## src/rtl/ncpu32k_wb_arbiter_pkg.sv

```systemverilog
// Shared configuration for the ncpu32k writeback arbiter: register address
// width, data width and the source encoding used by the round-robin pointer.
package ncpu32k_wb_arbiter_pkg;

    localparam int NCPU_REG_AW = 5;
    localparam int NCPU_DW     = 32;

    // Identifies which source owns the round-robin turn on contention
    typedef enum logic {
        SRC_ALU = 1'b0,
        SRC_LSU = 1'b1
    } wb_src_e;

endpackage

```

## src/rtl/ncpu32k_wb_slot.sv

```systemverilog
// One-entry holding register for a writeback source. A load takes priority
// over a grant-clear so a source can stream back-to-back; flush empties the
// slot and drops any load arriving in the same cycle.
module ncpu32k_wb_slot
    import ncpu32k_wb_arbiter_pkg::*;
#(
    parameter int AW = NCPU_REG_AW,
    parameter int DW = NCPU_DW
) (
    input  logic          clk_i,
    input  logic          rst_i,
    input  logic          load_i,
    input  logic          grant_i,
    input  logic          flush_i,
    input  logic [AW-1:0] addr_i,
    input  logic [DW-1:0] dat_i,
    output logic          occ_o,
    output logic [AW-1:0] addr_o,
    output logic [DW-1:0] dat_o
);

    logic          occ_d, occ_q;
    logic [AW-1:0] addr_d, addr_q;
    logic [DW-1:0] dat_d, dat_q;

    // Next-state of the slot: flush, then load, then grant-clear
    always_comb begin
        occ_d  = occ_q;
        addr_d = addr_q;
        dat_d  = dat_q;
        if (flush_i) begin
            occ_d = 1'b0;
        end else if (load_i) begin
            occ_d  = 1'b1;
            addr_d = addr_i;
            dat_d  = dat_i;
        end else if (grant_i) begin
            occ_d = 1'b0;
        end else begin
            occ_d = occ_q;
        end
    end

    // Slot state registers
    always_ff @(posedge clk_i or posedge rst_i) begin
        if (rst_i) begin
            occ_q  <= 1'b0;
            addr_q <= {AW{1'b0}};
            dat_q  <= {DW{1'b0}};
        end else begin
            occ_q  <= occ_d;
            addr_q <= addr_d;
            dat_q  <= dat_d;
        end
    end

    assign occ_o  = occ_q;
    assign addr_o = addr_q;
    assign dat_o  = dat_q;

endmodule

```

## src/rtl/ncpu32k_wb_arbiter.sv

```systemverilog
// Writeback arbiter: buffers one ALU and one LSU result, picks one per cycle
// and drives the registered register-file write port. Also answers the
// pending-write lookup used by issue for RAW stalls.
// Optional feature: define NCPU_WB_RR_ARB_EN for round-robin arbitration;
// otherwise LSU has fixed priority over ALU.
module ncpu32k_wb_arbiter
    import ncpu32k_wb_arbiter_pkg::*;
#(
    parameter int AW = NCPU_REG_AW,
    parameter int DW = NCPU_DW
) (
    input  logic          clk_i,
    input  logic          rst_i,
    input  logic          alu_valid_i,
    output logic          alu_ready_o,
    input  logic [AW-1:0] alu_addr_i,
    input  logic [DW-1:0] alu_dat_i,
    input  logic          lsu_valid_i,
    output logic          lsu_ready_o,
    input  logic [AW-1:0] lsu_addr_i,
    input  logic [DW-1:0] lsu_dat_i,
    input  logic          flush_i,
    input  logic [AW-1:0] chk_addr_i,
    output logic          chk_hit_o,
    output logic          rd_we_o,
    output logic [AW-1:0] rd_addr_o,
    output logic [DW-1:0] rd_o
);

    logic          alu_occ_s, lsu_occ_s;
    logic [AW-1:0] alu_addr_s, lsu_addr_s;
    logic [DW-1:0] alu_dat_s, lsu_dat_s;
    logic          alu_win_s, lsu_win_s, contended_s;
    logic          alu_grant_s, lsu_grant_s;
    logic          alu_load_s, lsu_load_s;
    logic [AW-1:0] win_addr_s;
    logic [DW-1:0] win_dat_s;

    logic          rd_we_d, rd_we_q;
    logic [AW-1:0] rd_addr_d, rd_addr_q;
    logic [DW-1:0] rd_d, rd_q;

    assign contended_s = alu_occ_s & lsu_occ_s;

`ifdef NCPU_WB_RR_ARB_EN
    wb_src_e rr_ptr_d, rr_ptr_q;

    // Pointer hands the next contended turn to the other source
    always_comb begin
        if (contended_s & ~flush_i) begin
            rr_ptr_d = (rr_ptr_q == SRC_LSU) ? SRC_ALU : SRC_LSU;
        end else begin
            rr_ptr_d = rr_ptr_q;
        end
    end

    // Round-robin pointer register, LSU owns the first contended turn
    always_ff @(posedge clk_i or posedge rst_i) begin
        if (rst_i) begin
            rr_ptr_q <= SRC_LSU;
        end else begin
            rr_ptr_q <= rr_ptr_d;
        end
    end
`endif

    // Winner selection purely from registered slot state
    always_comb begin
        alu_win_s = 1'b0;
        lsu_win_s = 1'b0;
        if (contended_s) begin
`ifdef NCPU_WB_RR_ARB_EN
            lsu_win_s = (rr_ptr_q == SRC_LSU);
            alu_win_s = (rr_ptr_q == SRC_ALU);
`else
            lsu_win_s = 1'b1;
            alu_win_s = 1'b0;
`endif
        end else begin
            alu_win_s = alu_occ_s;
            lsu_win_s = lsu_occ_s;
        end
    end

    // ready only looks at the would-be winner, so it never depends on flush or valid
    assign alu_ready_o = ~alu_occ_s | alu_win_s;
    assign lsu_ready_o = ~lsu_occ_s | lsu_win_s;
    assign alu_grant_s = alu_win_s & ~flush_i;
    assign lsu_grant_s = lsu_win_s & ~flush_i;
    assign alu_load_s  = alu_valid_i & alu_ready_o;
    assign lsu_load_s  = lsu_valid_i & lsu_ready_o;
    assign win_addr_s  = lsu_win_s ? lsu_addr_s : alu_addr_s;
    assign win_dat_s   = lsu_win_s ? lsu_dat_s : alu_dat_s;

    ncpu32k_wb_slot #(.AW(AW), .DW(DW)) u_alu_slot (
        .clk_i   (clk_i),
        .rst_i   (rst_i),
        .load_i  (alu_load_s),
        .grant_i (alu_grant_s),
        .flush_i (flush_i),
        .addr_i  (alu_addr_i),
        .dat_i   (alu_dat_i),
        .occ_o   (alu_occ_s),
        .addr_o  (alu_addr_s),
        .dat_o   (alu_dat_s)
    );

    ncpu32k_wb_slot #(.AW(AW), .DW(DW)) u_lsu_slot (
        .clk_i   (clk_i),
        .rst_i   (rst_i),
        .load_i  (lsu_load_s),
        .grant_i (lsu_grant_s),
        .flush_i (flush_i),
        .addr_i  (lsu_addr_i),
        .dat_i   (lsu_dat_i),
        .occ_o   (lsu_occ_s),
        .addr_o  (lsu_addr_s),
        .dat_o   (lsu_dat_s)
    );

    // Write port next-state: pulse on grant, r0 writes load address/data but not enable
    always_comb begin
        rd_we_d   = 1'b0;
        rd_addr_d = rd_addr_q;
        rd_d      = rd_q;
        if (alu_grant_s | lsu_grant_s) begin
            rd_we_d   = (win_addr_s != {AW{1'b0}});
            rd_addr_d = win_addr_s;
            rd_d      = win_dat_s;
        end else begin
            rd_we_d = 1'b0;
        end
    end

    // Registered register-file write port
    always_ff @(posedge clk_i or posedge rst_i) begin
        if (rst_i) begin
            rd_we_q   <= 1'b0;
            rd_addr_q <= {AW{1'b0}};
            rd_q      <= {DW{1'b0}};
        end else begin
            rd_we_q   <= rd_we_d;
            rd_addr_q <= rd_addr_d;
            rd_q      <= rd_d;
        end
    end

    assign rd_we_o   = rd_we_q;
    assign rd_addr_o = rd_addr_q;
    assign rd_o      = rd_q;

    assign chk_hit_o = (chk_addr_i != {AW{1'b0}}) &
                       ((alu_occ_s & (alu_addr_s == chk_addr_i)) |
                        (lsu_occ_s & (lsu_addr_s == chk_addr_i)) |
                        (rd_we_q   & (rd_addr_q  == chk_addr_i)));

endmodule

```

## config.mk

```make
export PLATFORM = ihp-sg13g2
export DESIGN_NAME = ncpu32k_wb_arbiter
export DESIGN_NICKNAME = d
export VERILOG_FILES = /design/src/rtl/ncpu32k_wb_arbiter_pkg.sv /design/src/rtl/ncpu32k_wb_slot.sv /design/src/rtl/ncpu32k_wb_arbiter.sv
export SDC_FILE = /design/constraint.sdc
export NUM_CORES = 1
export LEC_CHECK = 0
export BUFFER_PORTS_ARGS = -buffer_cell sg13g2_buf_2
export CAP_MARGIN = 20
export CORE_MARGIN = 22
export CORE_UTILIZATION = 55
export DETAILED_ROUTE_END_ITERATION = 10
export GPL_TIMING_DRIVEN = 1
export PLACE_DENSITY_LB_ADDON = 0.25
export SYNTH_ARGS = -nofsm -noshare
export SYNTH_HDL_FRONTEND = slang
export SYNTH_HIERARCHICAL = 1
export SYNTH_SLANG_ARGS = --single-unit
```

## constraint.sdc

```tcl
create_clock -name clk_i -period 1.93 [get_ports clk_i]
set_clock_uncertainty 0.1 [all_clocks]
set_input_delay 0.386 -clock clk_i [delete_from_list [all_inputs] [get_ports clk_i]]
set_output_delay 0.386 -clock clk_i [all_outputs]
set_load 0.02 [all_outputs]
```

==> results.py, run 1 <==
metrics = {
    "global_routing": {
        "gr-total-overflow": 0,
        "grt_use_total": 0.0811,
        "grt_pass1_vias": 3934,
        "grt_max_degree": 17,
        "antenna_found_initial": 0,
        "grt_pass1_wl_um": 27500,
    },
    "synthesis": {
        "synthTopCellsByArea": "dfrbpq_1 61%, mux2_1 12%, a21oi_1 3.8%",
        "avgSynthCellArea_um2": 22.5,
        "yosys.cell_types.count": 24,
        "ys_ff_latch": 114,
        "yosysTopAreaCell": "dfrbpq_1",
        "synth.most_common_cell": "dfrbpq_1",
        "ys_dominant_reg_cell": "dfrbpq_1",
        "synth_nets": 494,
        "ys_warn_count": 5,
        "synth_cells": 410,
        "netlist_area_um2": 9210,
        "synth_commonest_cells": "114 x dfrbpq_1, 60 x mux2_1, 39 x a21oi_1, 39 x nor2b_1",
        "synth_top_area_frac": 0.607,
        "seq_area_frac_synth": 0.607,
    },
    "hold_path": {
        "hold_depth": 3,
        "hold_end": "u_lsu_slot/occ_o",
        "hold_path.class": "input port to register",
        "hp-start": "lsu_valid_i",
    },
    "setup_path": {
        "crit_path_end_kind": "primary output",
        "crit_arrival_ns": 1.29,
        "crit_slowest_cell": "dfrbpq_1",
        "rr_endpoint": "u_alu_slot/addr_o[3]",
        "cp_cell_sequence": "xor2_1 -> nor4_1 -> nand4_1 -> nand3_1 -> buf_2",
        "r2r_cells": 6,
        "worstPathMaxFanout": 4,
        "cp-startpoint": "u_alu_slot/addr_o[0]",
        "required_ns": 1.44,
        "worstSetupStartpointType": "register",
        "r2r_slack_ns": 0.56,
        "path_class": "register to primary output",
        "slowest_delay_ns": 0.22,
        "r2r-start": "u_lsu_slot/occ_o",
    },
    "power_and_ir_drop": {
        "swShare": 0.197,
        "p_sw_w": 0.00132,
        "finalPower_w": 0.00670,
        "power.density_nw_per_um2": 597,
        "comb_power_share": 0.126,
        "pwr-share-seq": 0.577,
        "irDropWorstVdd_mv": 6.05,
        "p_clk_frac": 0.297,
        "p_int_w": 0.00538,
        "leakage_nw": 411,
    },
    "sta": {
        "tightestPinTransition_ns": 0.267,
        "slew_violations": 0,
        "fin_crit_sh": 0.920,
        "fmax_ghz": 0.563,
        "setup_viol": 0,
        "hold_viol_final": 0,
        "rsz0062_at_grt": "no",
        "drv_fanout": 1,
        "final.setup.tns_ns": 0,
        "hold_ws_ns": 0.0437,
        "min_period_ns": 1.77,
        "setup_slack_ns": 0.155,
        "maxSlewHeadroom": 0.893,
    },
    "clock_tree": {
        "postCtsSetupBuffers": 0,
        "cts_buffers": 49,
        "cts.path.max_buffers": 3,
        "cts_tree": "built",
        "clk_pin_slew_ns": 0.04,
        "clock-root-buffer": "buf_4",
        "htreeDepth": 5,
        "cts_sinks": 114,
        "worst_skew_pair.late_latency_ns": 0.42,
        "ctsHoldBuffers": 0,
        "cts_resized": 0,
    },
    "die": {
        "ios": 125,
        "start_util": 0.555,
        "die_y_um": 173,
        "core_area_um2": 16600,
        "tap_cells": 0,
        "die-area_um2": 30100,
        "die_x_um": 173,
        "placementRows": 34,
    },
    "final_layout": {
        "drive_above_1_share": 0.315,
        "seq_area_um2": 5580,
        "nNetsFinal": 698,
        "syn_to_final_growth_pct": 21.9,
        "n_antenna_cell": 0,
        "n_fill_cell": 799,
        "fin_util": 0.676,
        "multi_input_area_um2": 3110,
    },
    "detailed_routing": {
        "viasPerCell": 5.71,
        "wire_per_inst_um": 28.8,
        "drc": 0,
        "dr_wl_metal3_um": 7800,
        "wl_metal4_um": 139,
        "wl_metal2_um": 10100,
        "first_pass_iters": 4,
        "ant_nets": 0,
        "dr_total_vias": 3577,
        "wirelength_um": 18000,
        "drt_iter0_drc": 114,
    },
    "place": {
        "dp_slack_ns": 0.340,
        "detailed_place_hpwl_um": 14100,
        "place_congestion": 0.542,
        "io_buffers": 123,
    },
    "run": {
        "max_cap_viol_count": 0,
    },
    "status": {
        "status": "finished with violations",
        "violations": "fanout limit",
    },
}
## power groups by stage
stage,clock network [W],registers (W),logic [W]
global route,0.00211,0.00390,0.000920
global placement,0,0.00389,0.000824
CTS,0.00199,0.00387,0.000852
floorplan,0,0.00394,0.000468
finish,0.00199,0.00387,0.000844
detailed placement,0,0.00390,0.000846
## flip-flops by register name, indices dropped and copies added, names as in the netlist
| name | cells |
|---|---|
| rd_o | 32 |
| u_alu_slot/dat_o | 32 |
| u_lsu_slot/dat_o | 32 |
| rd_addr_o | 5 |
| u_alu_slot/addr_o | 5 |
| u_lsu_slot/addr_o | 5 |
| rd_we_o | 1 |
| u_alu_slot/occ_o | 1 |
| u_lsu_slot/occ_o | 1 |
## area by class of cell
type | instances | share of cell area
clock buffers | 49 | 0.0763
clock inverters | 14 | 0.00679
inverters | 7 | 0.00340
multi-input cells | 262 | 0.277
flip-flops and latches | 114 | 0.498
tie cells | 1 | 0.000647
repair buffers | 179 | 0.138
## placed cells by master, fill, tap and decap left out
master    count
buf_2       131
dfrbpq_1    114
mux2_1       60
buf_1        47
nor2b_1      39
a21oi_1      39
o21ai_1      38
nand2_1      38
buf_4        34
inv_1        21
buf_8        16
mux2_2       14
xor2_1       12
nor4_1        6
nand2b_1      3
xnor2_1       3
nand4_1       3
nor2b_2       2
nor3_1        1
and2_1        1
nand3_1       1
nor2_1        1
a221oi_1      1
tiehi         1
## logic make-up after synthesis
logic type | share of synthesized area
AOI/OAI and AO/OA | 0.0775
and+or+nand+nor | 0.0885
muxes | 0.149
DFF | 0.607
xor gates and xnor gates | 0.0236
buffers and inverters | 0.0544
other | 0.000788
## metrics by stage
step	cell area, um^2	instances
after floorplan	9210	410
after global placement	10300	563
after detailed placement	10300	563
after CTS	11200	626
after global routing	11200	626
final	11200	626
## critical path: cells and delay by family (launching register included)
family                 cells  cell delay, ns
flip-flops                 1            0.22
XOR/XNOR                   1            0.12
buffers and inverters      1            0.11
AND/OR/NAND/NOR            3            0.43
## worst max-delay path by stage
stage               slack, ns      endpoint
finish                   0.16     chk_hit_o
global route             0.07     chk_hit_o
CTS                      0.14     chk_hit_o
detailed placement       0.34     chk_hit_o
global placement         0.40     chk_hit_o
floorplan                0.58  rd_addr_o[0]
## metal layers
metal | track usage | share of wire
Metal3 | 0.127 | 0.43
Metal2 | 0.207 | 0.56
Metal5 | 0 | 0
Metal4 | 0 | 0.0077
No activity file was read; power rests on OpenSTA's default activity.
==> run 2: changes to the inputs <==
CORE_UTILIZATION = 49   (was 55)
clock period = 1.5 ns   (was 1.93 ns; I/O delays follow)
==> run 2 against run 1 <==
The run ends with fanout limit, setup timing unresolved. Die area grew 9.1%. Clock-buffer cell count is the same. Non-clock buffer count rose by 91. Wire length grew 10%. Combinational power grew 49%. Register-to-register slack worse by 0.42 ns. Sequential share of layout area fell by 5.7 points. Critical path depth unchanged. Core utilization is 0.58 points higher. Critical path type unchanged. Largest power group unchanged. Highest routed layer unchanged.
==> results.py, run 2 (synthesis results as in run 1) <==
metrics = {
    "clock_tree": {
        "cts_buffers": 49,
        "cts.path.max_buffers": 3,
        "htreeDepth": 5,
        "cts_sinks": 114,
        "worst_skew_pair.late_latency_ns": 0.42,
        "clock-root-buffer": "buf_4",
        "cts_tree": "built",
        "clk_pin_slew_ns": 0.04,
    },
    "die": {
        "core_area_um2": 18600,
        "placementRows": 36,
        "die_y_um": 181,
        "die-area_um2": 32800,
        "start_util": 0.495,
        "die_x_um": 181,
        "ios": 125,
        "tap_cells": 0,
    },
    "setup_path": {
        "crit_arrival_ns": 1.20,
        "cp_cell_sequence": "xor2_1 -> nor4_1 -> nand4_1 -> nand3_1 -> buf_2",
        "r2r-start": "u_lsu_slot/occ_o",
        "crit_path_end_kind": "primary output",
        "slowest_delay_ns": 0.19,
        "r2r_cells": 5,
        "cp-startpoint": "u_lsu_slot/addr_o[2]",
        "worstPathMaxFanout": 2,
        "required_ns": 1.10,
        "path_class": "register to primary output",
        "crit_slowest_cell": "dfrbpq_2",
        "worstSetupStartpointType": "register",
    },
    "sta": {
        "rsz0062_at_grt": "yes",
        "final.setup.tns_ns": -0.0980,
        "min_period_ns": 1.60,
        "tightestPinTransition_ns": 0.278,
        "hold_viol_final": 0,
        "setup_viol": 1,
        "fmax_ghz": 0.626,
        "slew_violations": 0,
        "drv_fanout": 1,
        "maxSlewHeadroom": 0.889,
        "fin_crit_sh": 1.07,
        "setup_slack_ns": -0.0980,
    },
    "final_layout": {
        "design_area_um2": 12700,
        "layout_common_cells": "132 x buf_2, 106 x dfrbpq_1, 76 x dlygate4sd3_1, 60 x mux2_1, 54 x buf_1",
        "final_common_cell": "buf_2",
        "drive_above_1_share": 0.300,
        "n_antenna_cell": 0,
        "nNetsFinal": 789,
        "fin_util": 0.682,
        "syn_to_final_growth_pct": 37.9,
    },
    "detailed_routing": {
        "first_pass_iters": 4,
        "wirelength_um": 19800,
        "viasPerCell": 5.56,
        "top_layer": "Metal4",
        "drc": 0,
        "wl_metal2_um": 11300,
        "ant_nets": 0,
        "dr_wl_metal3_um": 8250,
        "dr_total_vias": 3990,
        "wire_per_inst_um": 27.7,
        "wl_metal4_um": 338,
        "drt_iter0_drc": 152,
    },
    "place": {
        "io_buffers": 123,
        "place_congestion": 0.539,
        "detailed_place_hpwl_um": 14100,
        "dp_slack_ns": 0.0933,
        "dpl_cell_area_um2": 10400,
    },
    "global_routing": {
        "grt_pass1_wl_um": 30100,
        "grt_use_total": 0.0820,
        "antenna_found_initial": 0,
        "grt_pass1_vias": 4180,
        "grt_max_degree": 17,
        "gr-total-overflow": 0,
    },
    "power_and_ir_drop": {
        "irDropWorstVdd_mv": 6.04,
        "power.density_nw_per_um2": 692,
        "leakage_nw": 486,
        "finalPower_w": 0.00878,
    },
    "run": {
        "max_cap_viol_count": 0,
    },
    "hold_path": {
        "hold_depth": 4,
        "hold_path.class": "input port to register",
        "hp-start": "alu_valid_i",
    },
    "status": {
        "status": "finished with violations",
        "violations": "fanout limit, setup timing",
    },
}
==> run 2: cell count changes in the layout (fill, tap and decap cells not counted) <==
| cell | previous run | this run |
|---|---|---|
| dfrbpq_2 | 0 | 8 |
| buf_8 | 16 | 20 |
| buf_2 | 131 | 132 |
| dlygate4sd3_1 | 0 | 76 |
| dfrbpq_1 | 114 | 106 |
| buf_1 | 47 | 54 |
| buf_4 | 34 | 37 |
| nor4_2 | 0 | 2 |
| nor4_1 | 6 | 4 |
==> run 2: timing repair <==
item,in CTS,in global routing
hold buffers,76,0
pin swaps,6,2
gates cloned,0,0
gates resized for setup,10,1
endpoints found under the setup margin,1,1
hold endpoints to repair,76,0
setup buffers,6,2
==> run 2: cell type report <==
class / count / area (um^2)
Multi-Input combinational cell: 262 / 3140
Sequential cell: 114 / 5600
Timing Repair Buffer: 270 / 2980
Clock buffer: 49 / 856
Tie cell: 1 / 7.26
Inverter: 7 / 38.1
Fill cell: 829 / 5920
Clock inverter: 14 / 76.2
==> run 2: path summary, 6_finish.rpt <==
| path | slack, ns | end |
|---|---|---|
| min in group asynchronous | 0.19 | u_alu_slot/dat_o[27] |
| max in group asynchronous | 0.74 | u_lsu_slot/dat_o[27] |
| setup reg to reg | 0.14 | u_lsu_slot/occ_o |
| hold / removal | 0.02 | u_alu_slot/occ_o |
| setup / recovery | -0.1 | chk_hit_o |
| hold reg to reg | 0.18 | rd_o[3] |
==> run 2: power breakdown <==
part,internal [W],switching (W),total (W)
Clock,0.00161,0.000934,0.00254
Combinational,0.000689,0.000576,0.00126
Sequential,0.00477,0.000207,0.00498
==> run 2: through the flow <==
stage          hold WS [ns]  std cells
2_1_floorplan         0.175        410
3_3_place_gp          0.172        570
3_5_place_dp          0.175        570
4_1_cts             0.00870        715
5_1_grt             0.00761        717
6_report             0.0197        717
==> run 2: layer usage <==
metal   vias to the layer above  global-route usage
Metal1                     2108                   -
Metal2                     1820               0.212
Metal3                       62               0.126
Metal4                        0             0.00109
Metal5                        -                   0
==> run 2: critical path: cells and delay by family (launching register included) <==
family,cells,cell delay [ns]
AND/OR/NAND/NOR,3,0.37
flip-flops,1,0.19
XOR/XNOR,1,0.11
buffers and inverters,1,0.11
==> run 3: changes to the inputs <==
CELL_PAD_IN_SITES_DETAIL_PLACEMENT = 1   (was unset)
CELL_PAD_IN_SITES_GLOBAL_PLACEMENT = 1   (was unset)
CORE_UTILIZATION = 40   (was 49)
==> run 3 against run 2 <==
The run still ends with fanout limit, setup timing unresolved. Register-to-register slack improved by 0.03 ns. Final cell count decreased by 10%. Worst hold slack improved by 0.0051 ns. Combinational power decreased by 7%. Sequential share of layout area increased by 2.0 points. Sequential cell count unchanged. Total power increased by 21%. First-iteration DRC count decreased by 8.6%. Core utilization decreased by 14 points. Critical path type unchanged. Largest power group unchanged.
==> results.py, run 3 (synthesis results as in run 1) <==
metrics = {
    "status": {
        "status": "finished with violations",
        "violations": "fanout limit, setup timing",
    },
    "global_routing": {
        "grt_use_total": 0.0730,
        "grt_max_degree": 17,
        "gr-total-overflow": 0,
        "top_usage_layer": "Metal2",
        "antenna_found_initial": 0,
        "grt_pass1_wl_um": 31200,
        "grtUsagemetal2": 0.185,
        "grt_pass1_vias": 4207,
        "grt_use_metal3": 0.115,
        "use_metal4": 0,
    },
    "detailed_routing": {
        "wirelength_um": 20600,
        "drt_iter0_drc": 139,
        "drc": 0,
        "viasPerCell": 5.82,
        "wire_per_inst_um": 32.0,
        "ant_nets": 0,
        "dr_total_vias": 3744,
        "first_pass_iters": 4,
    },
    "sta": {
        "tightestPinTransition_ns": 0.288,
        "hold_viol_final": 0,
        "min_period_ns": 1.54,
        "fmax_ghz": 0.650,
        "setup_viol": 1,
        "fin_crit_sh": 1.03,
        "drv_fanout": 1,
        "slew_violations": 0,
        "setup_slack_ns": -0.0396,
        "maxSlewHeadroom": 0.885,
        "rsz0062_at_grt": "yes",
        "final.setup.tns_ns": -0.0396,
    },
    "setup_path": {
        "worstSetupStartpointType": "register",
        "path_class": "register to primary output",
        "r2r_cells": 5,
        "required_ns": 1.10,
        "worstPathMaxFanout": 3,
        "crit_arrival_ns": 1.14,
        "crit_path_end_kind": "primary output",
    },
    "place": {
        "io_buffers": 123,
        "place_inst": 571,
        "place_congestion": 0.549,
        "detailed_place_hpwl_um": 15700,
        "dp_slack_ns": -0.0433,
    },
    "die": {
        "placementRows": 39,
        "start_util": 0.413,
        "die-area_um2": 38300,
        "die_x_um": 196,
        "tap_cells": 0,
        "core_area_um2": 22300,
        "die_y_um": 196,
        "ios": 125,
    },
    "power_and_ir_drop": {
        "p_int_w": 0.00856,
        "swShare": 0.192,
        "comb_power_share": 0.111,
        "p_clk_frac": 0.418,
        "irDropWorstVdd_mv": 24.1,
        "finalPower_w": 0.0106,
        "p_sw_w": 0.00203,
        "pwr-share-seq": 0.472,
        "power.density_nw_per_um2": 871,
        "leakage_nw": 680,
    },
    "clock_tree": {
        "clk_pin_slew_ns": 0.02,
        "cts_sinks": 114,
        "htreeDepth": 5,
        "cts_buffers": 49,
        "cts.path.max_buffers": 3,
        "clock-root-buffer": "buf_8",
        "worst_skew_pair.late_latency_ns": 0.36,
        "ctsHoldBuffers": 0,
        "cts_tree": "built",
    },
    "final_layout": {
        "fin_util": 0.545,
        "n_fill_cell": 1384,
        "seq_area_um2": 5600,
        "final_cells": 643,
        "n_antenna_cell": 0,
        "syn_to_final_growth_pct": 32.1,
        "nNetsFinal": 715,
        "drive_above_1_share": 0.342,
        "layout_common_cells": "134 x buf_2, 104 x dfrbpq_1, 60 x mux2_1, 53 x buf_1, 40 x buf_8",
        "multi_input_area_um2": 3140,
        "final_common_cell": "buf_2",
    },
    "run": {
        "max_cap_viol_count": 0,
    },
    "hold_path": {
        "hold_path.class": "input port to register",
        "hold_depth": 3,
    },
}
## run 3: cell types whose count changed in the layout (fill, tap and decap cells not counted)
cell and change:
buf_1 -1, buf_16 +16, buf_2 +2, buf_4 -35, buf_8 +20, dfrbpq_1 -2, dfrbpq_2 +2, dlygate4sd3_1 -76
## run 3: repair_timing
action                     4_1_cts  5_1_grt
setup buffers                    8        1
gates cloned                     0        0
resized for setup               11        1
pin swaps                        7        4
setup endpoints to repair        1        1
## run 3: path summary, 6_finish.rpt
| kind | startpoint | endpoint | slack, ns |
|---|---|---|---|
| hold reg to reg | rd_o[9] | rd_o[9] | 0.18 |
| setup reg to reg | u_alu_slot/occ_o | u_alu_slot/dat_o[7] | 0.17 |
| hold / removal | lsu_valid_i | u_lsu_slot/occ_o | 0.02 |
| max in group asynchronous | rst_i | rd_addr_o[4] | 0.76 |
| min in group asynchronous | rst_i | u_lsu_slot/dat_o[13] | 0.22 |
| setup / recovery | rd_addr_o[2] | chk_hit_o | -0.04 |
## run 3: power by group through the flow
stage	Clock (W)	Combinational, W	Sequential [W]
final	0.00442	0.00117	0.00499
after global routing	0.00462	0.00129	0.00504
after CTS	0.00446	0.00119	0.00500
after detailed placement	0	0.00114	0.00503
after global placement	0	0.00110	0.00502
after floorplan	0	0.000602	0.00508
## run 3: per-layer routing
metal	routed length, um	share of wire	up-vias
Metal1	-	-	1970
Metal2	11500	0.56	1734
Metal3	8930	0.43	40
Metal4	207	0.010	0
Metal5	0	0	-
## run 3: final cells by class
type                       count  area share
clock inverter                14     0.00627
inverter                       7     0.00313
sequential                   114       0.461
multi-input combinational    262       0.258
timing repair buffer         196       0.148
tie                            1    0.000597
clock buffer                  49       0.124
## run 3: critical path: stages (launching register included)
cell	delay (ns)
dfrbpq_2	0.19
xor2_1	0.11
nor4_2	0.16
nand4_1	0.15
nand3_1	0.06
buf_2	0.10
## run 3: through the flow
step                instance area [um^2]  hold slack (ns)
finish                             12200           0.0248
global route                       12200          0.00456
CTS                                12100          0.00106
detailed placement                 10500            0.175
global placement                   10500            0.171
floorplan                           9210            0.175
